### config.mk
export PLATFORM = asap7
export DESIGN_NAME = spi_xfer_ctrl_flat
export DESIGN_NICKNAME = d
export VERILOG_FILES = /design/src/rtl/spi_xfer_ctrl_if.sv /design/src/rtl/spi_xfer_ctrl.sv /design/src/flat_wrapper.sv
export SDC_FILE = /design/constraint.sdc
export NUM_CORES = 1
export LEC_CHECK = 0
export ABC_AREA = 1
export BUFFER_PORTS_ARGS = -buffer_cell BUFx2_ASAP7_75t_R
export CORE_UTILIZATION = 60
export CORNER = TC
export DETAILED_ROUTE_END_ITERATION = 6
export PLACE_DENSITY_LB_ADDON = 0.12
export SYNTH_ARGS = -nofsm -noshare
export SYNTH_HDL_FRONTEND = slang
export SYNTH_SLANG_ARGS = --single-unit
### constraint.sdc
# times in ps, capacitances in fF
create_clock -name clk -period 760 [get_ports clk]
set_input_delay 76 -clock clk [delete_from_list [all_inputs] [get_ports clk]]
set_output_delay 76 -clock clk [all_outputs]
set_load 0.5 [all_outputs]
### src/rtl/spi_xfer_ctrl_if.sv
// Bundle of every non-clock, non-reset signal of spi_xfer_ctrl.
// The slave modport is the controller's view. The master modport is the
// view of whatever drives it: the register file on the FIFO side and the
// SPI master on the clock/start side.
interface spi_xfer_ctrl_if #(
    parameter int DATA_WIDTH = 8,
    parameter int FIFO_DEPTH = 4,
    parameter int DIV_WIDTH  = 8
);
    localparam int LW = $clog2(FIFO_DEPTH) + 1;

    // register-file side
    logic                  wr_en;
    logic [DATA_WIDTH-1:0] wr_data;
    logic                  rd_en;
    logic [DATA_WIDTH-1:0] rd_data;
    logic [DIV_WIDTH-1:0]  clk_div;
    logic                  cpol;
    logic                  cpha;
    logic                  tx_full;
    logic                  rx_empty;
    logic [LW-1:0]         tx_level;
    logic [LW-1:0]         rx_level;
    logic                  tx_ovf;
    logic                  rx_unf;
    logic                  busy;

    // SPI master side
    logic                  spi_start;
    logic [DATA_WIDTH-1:0] spi_tx_data;
    logic                  spi_cpol;
    logic                  spi_cpha;
    logic                  spi_sclk;
    logic                  spi_sclk_enable;
    logic                  spi_done;
    logic [DATA_WIDTH-1:0] spi_rx_data;

    modport slave (
        input  wr_en, wr_data, rd_en, clk_div, cpol, cpha,
               spi_sclk_enable, spi_done, spi_rx_data,
        output rd_data, tx_full, rx_empty, tx_level, rx_level,
               tx_ovf, rx_unf, busy,
               spi_start, spi_tx_data, spi_cpol, spi_cpha, spi_sclk
    );

    modport master (
        output wr_en, wr_data, rd_en, clk_div, cpol, cpha,
               spi_sclk_enable, spi_done, spi_rx_data,
        input  rd_data, tx_full, rx_empty, tx_level, rx_level,
               tx_ovf, rx_unf, busy,
               spi_start, spi_tx_data, spi_cpol, spi_cpha, spi_sclk
    );
endinterface

### src/rtl/spi_xfer_ctrl.sv
// SPI transfer controller.
// The TX FIFO feeds one master transfer per word. The RX FIFO
// (first-word-fall-through) collects the received words. SCLK is
// generated from clk using a programmable half-period divider.
// A new transfer is launched only while the RX FIFO has a free slot. A
// transfer that is already running therefore never loses its result.
module spi_xfer_ctrl #(
    parameter int DATA_WIDTH = 8,
    parameter int FIFO_DEPTH = 4,
    parameter int DIV_WIDTH  = 8
) (
    input  logic             clk,
    input  logic             resetn,
    spi_xfer_ctrl_if.slave   bus
);
    localparam int AW = $clog2(FIFO_DEPTH);
    localparam int LW = AW + 1;
    localparam int GW = DIV_WIDTH + 1;

    localparam logic [AW-1:0] PTR_ONE = AW'(1);
    localparam logic [LW-1:0] LVL_ONE = LW'(1);
    localparam logic [LW-1:0] LVL_MAX = LW'(FIFO_DEPTH);
    localparam logic [GW-1:0] GAP_ONE = GW'(1);

    typedef enum logic [2:0] {
        S_IDLE,
        S_SETUP,
        S_START,
        S_WAIT,
        S_GAP
    } state_t;

    state_t                 state_reg;
    logic                   spi_start_reg;
    logic [DATA_WIDTH-1:0]  spi_tx_data_reg;
    logic                   cpol_l_reg;
    logic                   cpha_l_reg;
    logic [DIV_WIDTH-1:0]   div_l_reg;
    logic [GW-1:0]          gap_cnt_reg;

    logic [DATA_WIDTH-1:0]  tx_mem [FIFO_DEPTH];
    logic [AW-1:0]          tx_wr_ptr_reg;
    logic [AW-1:0]          tx_rd_ptr_reg;
    logic [LW-1:0]          tx_cnt_reg;

    logic [DATA_WIDTH-1:0]  rx_mem [FIFO_DEPTH];
    logic [AW-1:0]          rx_wr_ptr_reg;
    logic [AW-1:0]          rx_rd_ptr_reg;
    logic [LW-1:0]          rx_cnt_reg;

    logic                   tx_ovf_reg;
    logic                   rx_unf_reg;

    logic                   sclk_reg;
    logic [DIV_WIDTH-1:0]   sclk_cnt_reg;

    logic                   tx_full;
    logic                   tx_empty;
    logic                   rx_full;
    logic                   rx_empty;
    logic                   tx_push;
    logic                   rx_push;
    logic                   rx_pop;
    logic                   launch;
    logic [GW-1:0]          gap_last;

    // FIFO status and the per-cycle push/pop/launch decisions
    always_comb begin
        tx_full  = (tx_cnt_reg == LVL_MAX);
        tx_empty = (tx_cnt_reg == '0);
        rx_full  = (rx_cnt_reg == LVL_MAX);
        rx_empty = (rx_cnt_reg == '0);
        tx_push  = bus.wr_en && !tx_full;
        rx_pop   = bus.rd_en && !rx_empty;
        launch   = (state_reg == S_IDLE) && !tx_empty && !rx_full;
        rx_push  = (state_reg == S_WAIT) && bus.spi_done;
        // GAP holds for div_l+1 cycles after its entry cycle. This keeps
        // the next start at least div_l+5 cycles after spi_done.
        gap_last = {1'b0, div_l_reg} + GAP_ONE;
    end

    // TX storage: written on accepted pushes, read out only at launch
    always_ff @(posedge clk) begin
        if (tx_push) begin
            tx_mem[tx_wr_ptr_reg] <= bus.wr_data;
        end
    end

    // TX pointers and occupancy; a push and a launch pop can coincide
    always_ff @(posedge clk) begin
        if (!resetn) begin
            tx_wr_ptr_reg <= '0;
            tx_rd_ptr_reg <= '0;
            tx_cnt_reg    <= '0;
        end else begin
            if (tx_push) begin
                tx_wr_ptr_reg <= tx_wr_ptr_reg + PTR_ONE;
            end
            if (launch) begin
                tx_rd_ptr_reg <= tx_rd_ptr_reg + PTR_ONE;
            end
            case ({tx_push, launch})
                2'b10:   tx_cnt_reg <= tx_cnt_reg + LVL_ONE;
                2'b01:   tx_cnt_reg <= tx_cnt_reg - LVL_ONE;
                default: tx_cnt_reg <= tx_cnt_reg;
            endcase
        end
    end

    // RX storage: written when the master reports completion
    always_ff @(posedge clk) begin
        if (rx_push) begin
            rx_mem[rx_wr_ptr_reg] <= bus.spi_rx_data;
        end
    end

    // RX pointers and occupancy; an external pop and a push can coincide
    always_ff @(posedge clk) begin
        if (!resetn) begin
            rx_wr_ptr_reg <= '0;
            rx_rd_ptr_reg <= '0;
            rx_cnt_reg    <= '0;
        end else begin
            if (rx_push) begin
                rx_wr_ptr_reg <= rx_wr_ptr_reg + PTR_ONE;
            end
            if (rx_pop) begin
                rx_rd_ptr_reg <= rx_rd_ptr_reg + PTR_ONE;
            end
            case ({rx_push, rx_pop})
                2'b10:   rx_cnt_reg <= rx_cnt_reg + LVL_ONE;
                2'b01:   rx_cnt_reg <= rx_cnt_reg - LVL_ONE;
                default: rx_cnt_reg <= rx_cnt_reg;
            endcase
        end
    end

    // Sticky error flags; only reset clears them
    always_ff @(posedge clk) begin
        if (!resetn) begin
            tx_ovf_reg <= 1'b0;
            rx_unf_reg <= 1'b0;
        end else begin
            if (bus.wr_en && tx_full) begin
                tx_ovf_reg <= 1'b1;
            end
            if (bus.rd_en && rx_empty) begin
                rx_unf_reg <= 1'b1;
            end
        end
    end

    // Transfer sequencer: launch, start pulse, wait for done, deselect gap
    always_ff @(posedge clk) begin
        if (!resetn) begin
            state_reg       <= S_IDLE;
            spi_start_reg   <= 1'b0;
            spi_tx_data_reg <= '0;
            cpol_l_reg      <= 1'b0;
            cpha_l_reg      <= 1'b0;
            div_l_reg       <= '0;
            gap_cnt_reg     <= '0;
        end else begin
            case (state_reg)
                S_IDLE: begin
                    spi_start_reg <= 1'b0;
                    if (launch) begin
                        spi_tx_data_reg <= tx_mem[tx_rd_ptr_reg];
                        cpol_l_reg      <= bus.cpol;
                        cpha_l_reg      <= bus.cpha;
                        div_l_reg       <= bus.clk_div;
                        state_reg       <= S_SETUP;
                    end
                end
                S_SETUP: begin
                    spi_start_reg <= 1'b1;
                    state_reg     <= S_START;
                end
                S_START: begin
                    spi_start_reg <= 1'b0;
                    state_reg     <= S_WAIT;
                end
                S_WAIT: begin
                    spi_start_reg <= 1'b0;
                    if (bus.spi_done) begin
                        gap_cnt_reg <= '0;
                        state_reg   <= S_GAP;
                    end
                end
                S_GAP: begin
                    spi_start_reg <= 1'b0;
                    if (gap_cnt_reg == gap_last) begin
                        state_reg <= S_IDLE;
                    end else begin
                        gap_cnt_reg <= gap_cnt_reg + GAP_ONE;
                    end
                end
                default: begin
                    spi_start_reg <= 1'b0;
                    state_reg     <= S_IDLE;
                end
            endcase
        end
    end

    // SCLK divider. At launch the idle level jumps straight to the new
    // cpol, so SCLK has already settled in SETUP. While the master is not
    // running it, SCLK holds the latched idle level.
    always_ff @(posedge clk) begin
        if (!resetn) begin
            sclk_reg     <= 1'b0;
            sclk_cnt_reg <= '0;
        end else if (launch) begin
            sclk_reg     <= bus.cpol;
            sclk_cnt_reg <= '0;
        end else if (!bus.spi_sclk_enable) begin
            sclk_reg     <= cpol_l_reg;
            sclk_cnt_reg <= '0;
        end else if (sclk_cnt_reg == div_l_reg) begin
            sclk_reg     <= ~sclk_reg;
            sclk_cnt_reg <= '0;
        end else begin
            sclk_cnt_reg <= sclk_cnt_reg + 1'b1;
        end
    end

    // Output drive
    always_comb begin
        bus.rd_data     = rx_mem[rx_rd_ptr_reg];
        bus.tx_full     = tx_full;
        bus.rx_empty    = rx_empty;
        bus.tx_level    = tx_cnt_reg;
        bus.rx_level    = rx_cnt_reg;
        bus.tx_ovf      = tx_ovf_reg;
        bus.rx_unf      = rx_unf_reg;
        bus.busy        = (state_reg != S_IDLE);
        bus.spi_start   = spi_start_reg;
        bus.spi_tx_data = spi_tx_data_reg;
        bus.spi_cpol    = cpol_l_reg;
        bus.spi_cpha    = cpha_l_reg;
        bus.spi_sclk    = sclk_reg;
    end
endmodule

### src/flat_wrapper.sv
// flat-port wrapper written by rule: the top's interface ports become plain ports
module spi_xfer_ctrl_flat 
#(
    parameter int DATA_WIDTH = 8,
    parameter int FIFO_DEPTH = 4,
    parameter int DIV_WIDTH  = 8
)
  (clk, resetn, bus_wr_en, bus_wr_data, bus_rd_en, bus_clk_div, bus_cpol, bus_cpha, bus_spi_sclk_enable, bus_spi_done, bus_spi_rx_data, bus_rd_data, bus_tx_full, bus_rx_empty, bus_tx_level, bus_rx_level, bus_tx_ovf, bus_rx_unf, bus_busy, bus_spi_start, bus_spi_tx_data, bus_spi_cpol, bus_spi_cpha, bus_spi_sclk);
  spi_xfer_ctrl_if #(.DATA_WIDTH(DATA_WIDTH), .FIFO_DEPTH(FIFO_DEPTH), .DIV_WIDTH(DIV_WIDTH)) bus_i ();
  input  logic clk;
  input  logic resetn;
  input wire logic [$bits(bus_i.wr_en)-1:0] bus_wr_en;
  input wire logic [$bits(bus_i.wr_data)-1:0] bus_wr_data;
  input wire logic [$bits(bus_i.rd_en)-1:0] bus_rd_en;
  input wire logic [$bits(bus_i.clk_div)-1:0] bus_clk_div;
  input wire logic [$bits(bus_i.cpol)-1:0] bus_cpol;
  input wire logic [$bits(bus_i.cpha)-1:0] bus_cpha;
  input wire logic [$bits(bus_i.spi_sclk_enable)-1:0] bus_spi_sclk_enable;
  input wire logic [$bits(bus_i.spi_done)-1:0] bus_spi_done;
  input wire logic [$bits(bus_i.spi_rx_data)-1:0] bus_spi_rx_data;
  output wire logic [$bits(bus_i.rd_data)-1:0] bus_rd_data;
  output wire logic [$bits(bus_i.tx_full)-1:0] bus_tx_full;
  output wire logic [$bits(bus_i.rx_empty)-1:0] bus_rx_empty;
  output wire logic [$bits(bus_i.tx_level)-1:0] bus_tx_level;
  output wire logic [$bits(bus_i.rx_level)-1:0] bus_rx_level;
  output wire logic [$bits(bus_i.tx_ovf)-1:0] bus_tx_ovf;
  output wire logic [$bits(bus_i.rx_unf)-1:0] bus_rx_unf;
  output wire logic [$bits(bus_i.busy)-1:0] bus_busy;
  output wire logic [$bits(bus_i.spi_start)-1:0] bus_spi_start;
  output wire logic [$bits(bus_i.spi_tx_data)-1:0] bus_spi_tx_data;
  output wire logic [$bits(bus_i.spi_cpol)-1:0] bus_spi_cpol;
  output wire logic [$bits(bus_i.spi_cpha)-1:0] bus_spi_cpha;
  output wire logic [$bits(bus_i.spi_sclk)-1:0] bus_spi_sclk;
  assign bus_i.wr_en = bus_wr_en;
  assign bus_i.wr_data = bus_wr_data;
  assign bus_i.rd_en = bus_rd_en;
  assign bus_i.clk_div = bus_clk_div;
  assign bus_i.cpol = bus_cpol;
  assign bus_i.cpha = bus_cpha;
  assign bus_i.spi_sclk_enable = bus_spi_sclk_enable;
  assign bus_i.spi_done = bus_spi_done;
  assign bus_i.spi_rx_data = bus_spi_rx_data;
  assign bus_rd_data = bus_i.rd_data;
  assign bus_tx_full = bus_i.tx_full;
  assign bus_rx_empty = bus_i.rx_empty;
  assign bus_tx_level = bus_i.tx_level;
  assign bus_rx_level = bus_i.rx_level;
  assign bus_tx_ovf = bus_i.tx_ovf;
  assign bus_rx_unf = bus_i.rx_unf;
  assign bus_busy = bus_i.busy;
  assign bus_spi_start = bus_i.spi_start;
  assign bus_spi_tx_data = bus_i.spi_tx_data;
  assign bus_spi_cpol = bus_i.spi_cpol;
  assign bus_spi_cpha = bus_i.spi_cpha;
  assign bus_spi_sclk = bus_i.spi_sclk;
  spi_xfer_ctrl #(.DATA_WIDTH(DATA_WIDTH), .FIFO_DEPTH(FIFO_DEPTH), .DIV_WIDTH(DIV_WIDTH)) u_core (.clk(clk), .resetn(resetn), .bus(bus_i));
endmodule
## Yosys cells after proc, flatten, opt, wreduce, memory -nomap -nowiden

Memory sizes are Yosys's and may differ from the RTL's. A register that Yosys moved wholly into a read port is not among the register bits.
Cells that the tools add are included.

| operators by class | value |
|---|---|
| $add $sub $neg | 11 |
| equality and inequality tests | 17 |
| multiplexer cells | 19 |
| bitwise logic cells | 3 |
| reduce and logical (&&, ||, !) cells | 23 |

Operators by type and width:

| cell | count |
|---|---|
| 9-bit 2-to-1 mux | 2 |
| 9-bit one-hot mux with 2 select lines | 1 |
| 3-bit one-hot mux with 5 select lines | 1 |
| 3-bit one-hot mux with 2 select lines | 2 |
| 8-bit by 1-bit adder with 9-bit output, second input constant | 1 |
| 9-bit by 1-bit adder with 9-bit output, second input constant | 1 |
| 3-bit == test, second input constant | 3 |
| 9-bit == test | 1 |
| 3-bit logical NOT | 3 |
| 3-bit 2-to-1 mux | 3 |
| 2-bit by 1-bit adder with 2-bit output, second input constant | 4 |
| 8-bit by 1-bit adder with 8-bit output, second input constant | 1 |
| 8-bit == test | 1 |
| 1-bit 2-to-1 mux | 8 |
| 1-bit logical AND | 7 |
| 3-bit by 1-bit adder with 3-bit output, second input constant | 2 |
| 3-bit by 2-bit == test with 1-bit output, second input constant | 2 |
| 3-bit AND reduction | 2 |
| 2-bit nonzero test | 3 |
| 3-bit by 1-bit subtractor with 3-bit output, second input constant | 2 |
| 1-bit logical NOT | 5 |
| 2-bit by 1-bit == test with 1-bit output, second input constant | 2 |
| 2-bit == test, second input constant | 2 |
| 2-bit 2-to-1 mux | 2 |
| other kinds (8) | 12 |

| storage, ports and cells | value |
|---|---|
| flip-flop bits (word level) | 48 |
| bits in writable memories | 64 |
| memories kept | 2 |

Memory list:

| memory | words | width | read ports | clocked after memory_dff | write ports | RTL line | RTL |
|---|---|---|---|---|---|---|---|
| u_core.rx_mem | 4 | 8 | 1 | 1 | 1 | spi_xfer_ctrl.sv:46 | `logic [DATA_WIDTH-1:0] rx_mem [FIFO_DEPTH];` |
| u_core.tx_mem | 4 | 8 | 1 | 1 | 1 | spi_xfer_ctrl.sv:41 | `logic [DATA_WIDTH-1:0] tx_mem [FIFO_DEPTH];` |

## Depth between registers and ports, before layout

Gate-level depths: netlist of the first run.

| depth | value |
|---|---|
| depth in word-level cells | 6 |
| gate-level depth with buffers | 12 |
| depth with buffers taken out | 11 |

## Least setup slack after synthesis of the first run

Ideal clock, no wire load.

| path | value |
|---|---|
| kind | register -> register |
| start point | register u_core.div_l_reg[3] |
| end point | register u_core.state_reg[2] |
| arrival time | 276.1 ps |
| required time | 739.9 ps |
| setup slack | 463.8 ps |
| stages on the path, launching flop included | 9 |
| buffers on the path | 0 |
| period minus slack after synthesis | 296.2 ps |
| cells stage by stage | DFFHQNx1 NOR2x2 NAND2x1 NOR2x2 AOI21x1 AND2x2 NOR2x2 AOI21x1 OA21x2 |

| between the ends | value |
|---|---|
| cells in the longest elaborated chain, start to end | 4 |

RTL lines:

| element | RTL line | RTL |
|---|---|---|
| from (decl) | spi_xfer_ctrl.sv:38 | `logic [DIV_WIDTH-1:0] div_l_reg;` |
| from (signal assigned) | spi_xfer_ctrl.sv:171 | `div_l_reg <= bus.clk_div;` |
| 8-bit by 1-bit adder with 9-bit output | spi_xfer_ctrl.sv:79 | `gap_last = {1'b0, div_l_reg} + GAP_ONE;` |
| 9-bit == test | spi_xfer_ctrl.sv:192 | `if (gap_cnt_reg == gap_last) begin` |
| 2-bit by 1-bit inequality test with 1-bit output (no source line) | - |  |
| 3-bit AND reduction (no source line) | - |  |
| to (signal assigned) | spi_xfer_ctrl.sv:187 | `state_reg <= S_GAP;` |
| to (signal assigned) | spi_xfer_ctrl.sv:193 | `state_reg <= S_IDLE;` |
| to (signal assigned) | spi_xfer_ctrl.sv:200 | `state_reg <= S_IDLE;` |
| to (decl) | spi_xfer_ctrl.sv:33 | `state_t state_reg;` |

No other way between the ends.
A chain may end at the register's enable or synchronous reset.

==> flow_metrics.py, run 1 <==
metrics = {
    "placed_design": {
        "gp_congestion": 0.5433,
        "dpl_cell_area_um2": 95.72,
        "place_ws_ps": 375.1,
        "dp_hpwl_um": 1127,
        "portBuffers": 62,
    },
    "critical_path": {
        "start_kind": "register",
        "r2r-start": "u_core.state_reg[1]",
        "cp.arrival_ps": 366,
        "reg2reg_depth": 7,
        "crit_end": "bus_rd_data[3]",
        "ff2ff_setup_slack_ps": 371,
        "cp_max_fo": 17,
        "r2r_end": "u_core.rx_mem[2][1]",
        "path_class": "register to output port",
        "endpoint_kind": "output port",
        "critPathRequiredTime_ps": 684,
    },
    "synth": {
        "synth_top_area_cell": "DFFHQNx1",
        "synth-compound-area-share_pct": 24.37,
        "ys.warnings.count": 1,
        "yosysTopAreaCellShare_pct": 38.66,
        "avgSynthCellArea_um2": 0.1284,
        "synthDistinctLibCells": 34,
        "synth_simple_gate_area_share_pct": 24.59,
        "synthTopCellsByArea": "DFFHQNx1 (39%), OA21x2 (11%), NAND2x1 (9.6%)",
        "synth_area_um2": 92.03,
        "synth_common_cells": "DFFHQNx1 (122), NAND2x1 (101), OA21x2 (95)",
        "synth_fa_ha_area_share_pct": 0,
        "synth_fp_nets": 749,
        "ys_ff_latch": 122,
        "async_reset_ff_share_pct": 0,
        "ys_seq_area_share_pct": 38.66,
        "synth_most_common_cell": "DFFHQNx1",
        "syn_inst": 717,
        "synth_comb_area_leader": "simple AND/OR/NAND/NOR gates",
        "synth-xor-area-share_pct": 4.373,
        "ys.flop_type": "DFFHQNx1",
    },
    "clock_tree": {
        "clkTransAtPathRegs_ps": 15,
        "cts_sinks": 122,
        "cts_max_path_buffers": 2,
        "cts_hold_buffers": 0,
        "clk_latency_ps": 83,
        "cts_tree": "built",
        "cts_made_buffers": 17,
        "htree_num_levels": 4,
        "root_buffer": "BUFx4",
        "cts_setup_buffers": 0,
        "ctsResizeCount": 0,
    },
    "status": {
        "status": "finished, final reports clean",
    },
    "drt": {
        "first_pass_iters": 4,
        "postRouteAntennaNets": 0,
        "viasPerCell": 6.881,
        "drt-wirelength-per-cell_um": 1.838,
        "drt_iter0_markers": 81,
        "routed_wl_um": 1586,
        "drc_errors": 0,
        "via_count": 5938,
    },
    "die": {
        "rows": 45,
        "die_height_um": 14.38,
        "die_x_um": 14.38,
        "ios": 63,
        "dieArea_um2": 206.9,
        "initial_utilization_pct": 61.52,
        "core_um2": 149.6,
    },
    "run": {
        "drv_cap": 0,
    },
    "global_routing": {
        "gr-usage-m2_pct": 21.99,
        "grt_pass1_wl_um": 2636,
        "first_global_vias": 5727,
        "use_m4_pct": 2.956,
        "grt_max_degree": 34,
        "busiest_layer": "M2",
        "overflow": 0,
        "grt_util_m3_pct": 19.51,
        "grt.total_usage_pct": 9.723,
    },
    "pwr": {
        "p_sw_share_pct": 31.95,
        "p_int_uw": 630.4,
        "powerDensity_mw_per_mm2": 9039,
        "power_frac_clock_pct": 27.7,
        "p_leak_uw": 0.09328,
        "ir_drop_mv": 2.632,
        "seqPwrFrac_pct": 35.9,
        "combPwrFrac_pct": 36.4,
        "p_sw_uw": 296.0,
    },
    "sta": {
        "worst_clock_skew_ps": 5.302,
        "fin_crit_ps": 441.9,
        "hold_viol": 0,
        "fmax_mhz": 2263,
        "finalCritPeriodShare_pct": 58.15,
        "finalMaxSlewViolations": 0,
        "setup_slack_ps": 318.1,
        "max_slew.worst_pin.slew_ps": 216.1,
        "slew_headroom_pct": 32.48,
        "rsz0062_at_grt": "no",
        "setup_viol": 0,
        "whs_ps": 19.01,
        "setup_tns_ps": 0,
    },
    "cells_and_area": {
        "final_area_um2": 102.5,
        "multi_input_area_um2": 49.08,
        "layout.area.seq_um2": 35.58,
        "area_growth_pct": 11.37,
        "num-fill-cells": 811,
        "diodes": 0,
        "final_layout_size_suffix_gt1_share_pct": 33.51,
        "nets": 792,
    },
    "min_path": {
        "hp-class": "input pin to register",
    },
}
==> power by group through the flow <==
stage | clock, uW | sequential (uW) | combinational, uW
final | 256 | 333 | 338
after global routing | 264 | 336 | 354
after CTS | 257 | 333 | 338
after detailed placement | 0 | 339 | 336
after global placement | 0 | 338 | 333
after floorplan | 0 | 321 | 307
==> cell type report <==
| cell class | count | share of cell area [%] |
|---|---|---|
| Clock buffer | 29 | 6.159 |
| Clock inverter | 3 | 0.4552 |
| Inverter | 88 | 3.826 |
| Multi-Input combinational cell | 469 | 47.88 |
| Sequential cell | 122 | 34.71 |
| Tap cell | 90 | 2.560 |
| Timing Repair Buffer | 62 | 4.410 |
==> cell families (layout without fill, tap and decap cells) <==
group,after synthesis,count (layout)
AND/OR/NAND/NOR,226,226
AO/OA/AOI/OAI,218,218
buffers and inverters,126,182
flip-flops,122,122
XOR/XNOR,25,25
==> critical path, cell delays in order, from the launching register on <==
cell and delay, ps:
DFFHQNx1 101, INVx1 81, AO21x1 41, AO21x1 26, NAND2x1 12, BUFx2 18
==> cell usage in the layout (no fill, tap or decap), types with 4 or more instances in the layout <==
master    instances
NOR2x1           40
AND3x4            6
DFFHQNx1        122
BUFx2            64
OA211x2           8
XNOR2x2          14
OA21x2           95
AND2x2           18
NOR2x2            4
AOI21x1          22
INVx1            84
XOR2x2           10
BUFx10           20
AND3x1           15
AO221x1           5
OR3x1            14
AO21x1           68
NAND3x1          16
NAND2x2           4
BUFx24            4
NAND2x1         101
OAI21x1          16
==> through the flow <==
stage | total power [uW] | utilization (%) | instances
floorplan | 628.0 | - | 717
global placement | 670.4 | 63.99 | 831
detailed placement | 674.9 | 63.99 | 831
CTS | 928.4 | 68.52 | 863
global route | 954.2 | 68.52 | 863
finish | 926.5 | 68.52 | 863
==> how the worst min path moves through the flow <==
stage	slack [ps]	end	cells after the start	startpoint
floorplan	59	u_core.bus.spi_sclk	1	u_core.bus.spi_sclk
global placement	62	u_core.bus.spi_sclk	1	u_core.bus.spi_sclk
detailed placement	62	u_core.bus.spi_sclk	1	u_core.bus.spi_sclk
CTS	18	u_core.tx_mem[2][5]	2	bus_wr_data[5]
global route	13	u_core.tx_mem[2][5]	2	bus_wr_data[5]
finish	19	u_core.tx_mem[2][5]	2	bus_wr_data[5]
==> metal layers <==
layer	wire, um	share of wire [%]
M2	641	40
M3	781	49
M4	115	7.3
M5	47	3.0
M6	0	0
M7	0	0
Note: power is estimated with default switching activity, not from simulation.
==> run 2: changes to the inputs <==
--- a/config.mk
+++ b/config.mk
@@ -7,7 +7,7 @@
 export LEC_CHECK = 0
 export ABC_AREA = 1
 export BUFFER_PORTS_ARGS = -buffer_cell BUFx2_ASAP7_75t_R
-export CORE_UTILIZATION = 60
+export CORE_UTILIZATION = 54
 export CORNER = TC
 export DETAILED_ROUTE_END_ITERATION = 6
 export PLACE_DENSITY_LB_ADDON = 0.12
==> constraint.sdc (replaced) <==
# times in ps, capacitances in fF
create_clock -name clk -period 370 [get_ports clk]
set_input_delay 37 -clock clk [delete_from_list [all_inputs] [get_ports clk]]
set_output_delay 37 -clock clk [all_outputs]
set_load 0.5 [all_outputs]
==> flow_metrics.py, run 2 (same netlist as run 1, synthesis figures left out) <==
metrics = {
    "cells_and_area": {
        "num-fill-cells": 873,
        "stdcell_count": 929,
        "area_growth_pct": 15.34,
        "layout.area.seq_um2": 35.58,
        "layout_common_cells": "DFFHQNx1 (122), BUFx2 (111), NAND2x1 (101)",
        "multi_input_area_um2": 49.08,
        "nets": 853,
        "diodes": 0,
        "mostFrequentLayoutCell": "DFFHQNx1",
        "final_layout_size_suffix_gt1_share_pct": 38.30,
    },
    "critical_path": {
        "ff2ff_setup_slack_ps": 32,
        "cp.arrival_ps": 303,
        "path_class": "register to output port",
        "start_kind": "register",
        "critPathRequiredTime_ps": 333,
        "endpoint_kind": "output port",
        "cp_max_fo": 9,
    },
    "sta": {
        "hold_viol": 0,
        "rsz0062_at_grt": "no",
        "slew_headroom_pct": 32.99,
        "fmax_mhz": 2938,
        "max_slew.worst_pin.slew_ps": 214.4,
        "finalCritPeriodShare_pct": 92.00,
        "setup_tns_ps": 0,
        "setup_slack_ps": 29.58,
        "setup_viol": 0,
        "finalMaxSlewViolations": 0,
        "whs_ps": 3.390,
        "fin_crit_ps": 340.4,
        "worst_clock_skew_ps": 5.327,
    },
    "pwr": {
        "ir_drop_mv": 5.104,
        "p_leak_uw": 0.09687,
        "powerDensity_mw_per_mm2": 17290,
    },
    "global_routing": {
        "first_global_vias": 6010,
        "grt_max_degree": 33,
        "grt.total_usage_pct": 9.193,
        "grt_pass1_wl_um": 2729,
        "overflow": 0,
    },
    "die": {
        "die_height_um": 15.05,
        "dieArea_um2": 226.6,
        "die_x_um": 15.05,
        "ios": 63,
        "core_um2": 168.7,
        "rows": 48,
        "initial_utilization_pct": 54.56,
    },
    "drt": {
        "postRouteAntennaNets": 0,
        "drt-wirelength-per-cell_um": 1.758,
        "routed_wl_um": 1633,
        "first_pass_iters": 4,
        "drt_iter0_markers": 115,
        "via_count": 6138,
        "viasPerCell": 6.607,
        "drc_errors": 0,
    },
    "placed_design": {
        "dp_hpwl_um": 1135,
        "gp_congestion": 0.5476,
        "place_ws_ps": 37.75,
        "portBuffers": 62,
        "dp_cells": 849,
    },
    "status": {
        "status": "finished, final reports clean",
    },
    "clock_tree": {
        "cts_sinks": 122,
        "clkTransAtPathRegs_ps": 15,
        "cts_max_path_buffers": 2,
        "cts_tree": "built",
        "clk_latency_ps": 84,
        "htree_num_levels": 4,
        "root_buffer": "BUFx4",
        "cts_made_buffers": 17,
    },
    "run": {
        "drv_cap": 0,
    },
    "min_path": {
        "hp-class": "input pin to register",
    },
}
run 2: critical path: stages (launching register included):
cell and delay [ps]:
DFFHQNx1 80, INVx1 48, AO21x1 32, AO21x1 23
NAND2x1 16, BUFx2 20
run 2: per-stage QoR:
stage | utilization, % | power [uW] | instance area (um^2)
after floorplan | - | 1290 | 92.03
after global placement | 57.51 | 1391 | 97.00
after detailed placement | 57.51 | 1398 | 97.00
after CTS | 62.76 | 1842 | 105.9
after global routing | 62.93 | 1895 | 106.1
final | 62.93 | 1835 | 106.1
run 2: what timing repair did:
item / 4_1_cts / 5_1_grt
gates resized for setup: 0 / 0
hold buffers: 45 / 4
setup buffers: 0 / 0
endpoints found under the hold margin: 74 / 4
run 2: per-layer routing:
layer	share of wire [%]	GRT usage (%)	wire length [um]	vias to the layer above
M7	0	0	0	-
M6	0	0	0	0
M5	2.1	2.536	34	0
M4	7.5	2.871	123	47
M3	49	18.54	795	259
M2	42	20.79	680	3289
M1	-	-	-	2543
run 2: cell type report:
cell class | count | share of cell area (%)
sequential | 122 | 33.52
inverter | 88 | 3.695
tap | 96 | 2.637
timing repair buffer | 123 | 8.668
clock buffer | 21 | 4.162
multi-input combinational | 469 | 46.24
clock inverter | 10 | 1.085
run 2: path summary, 6_finish.rpt:
| path | end | cells after the start | start |
|---|---|---|---|
| setup reg to reg | u_core.gap_cnt_reg[6] | 11 | u_core.div_l_reg[0] |
| hold / removal | u_core.state_reg[0] | 5 | bus_spi_done |
| hold reg to reg | u_core.bus.spi_sclk | 1 | u_core.bus.spi_sclk |
| setup / recovery | bus_rd_data[1] | 5 | register |
run 2: power by group:
| part | switching, uW | internal, uW |
|---|---|---|
| Sequential | 91.1 | 576 |
| Combinational | 351 | 376 |
| Clock | 177 | 264 |
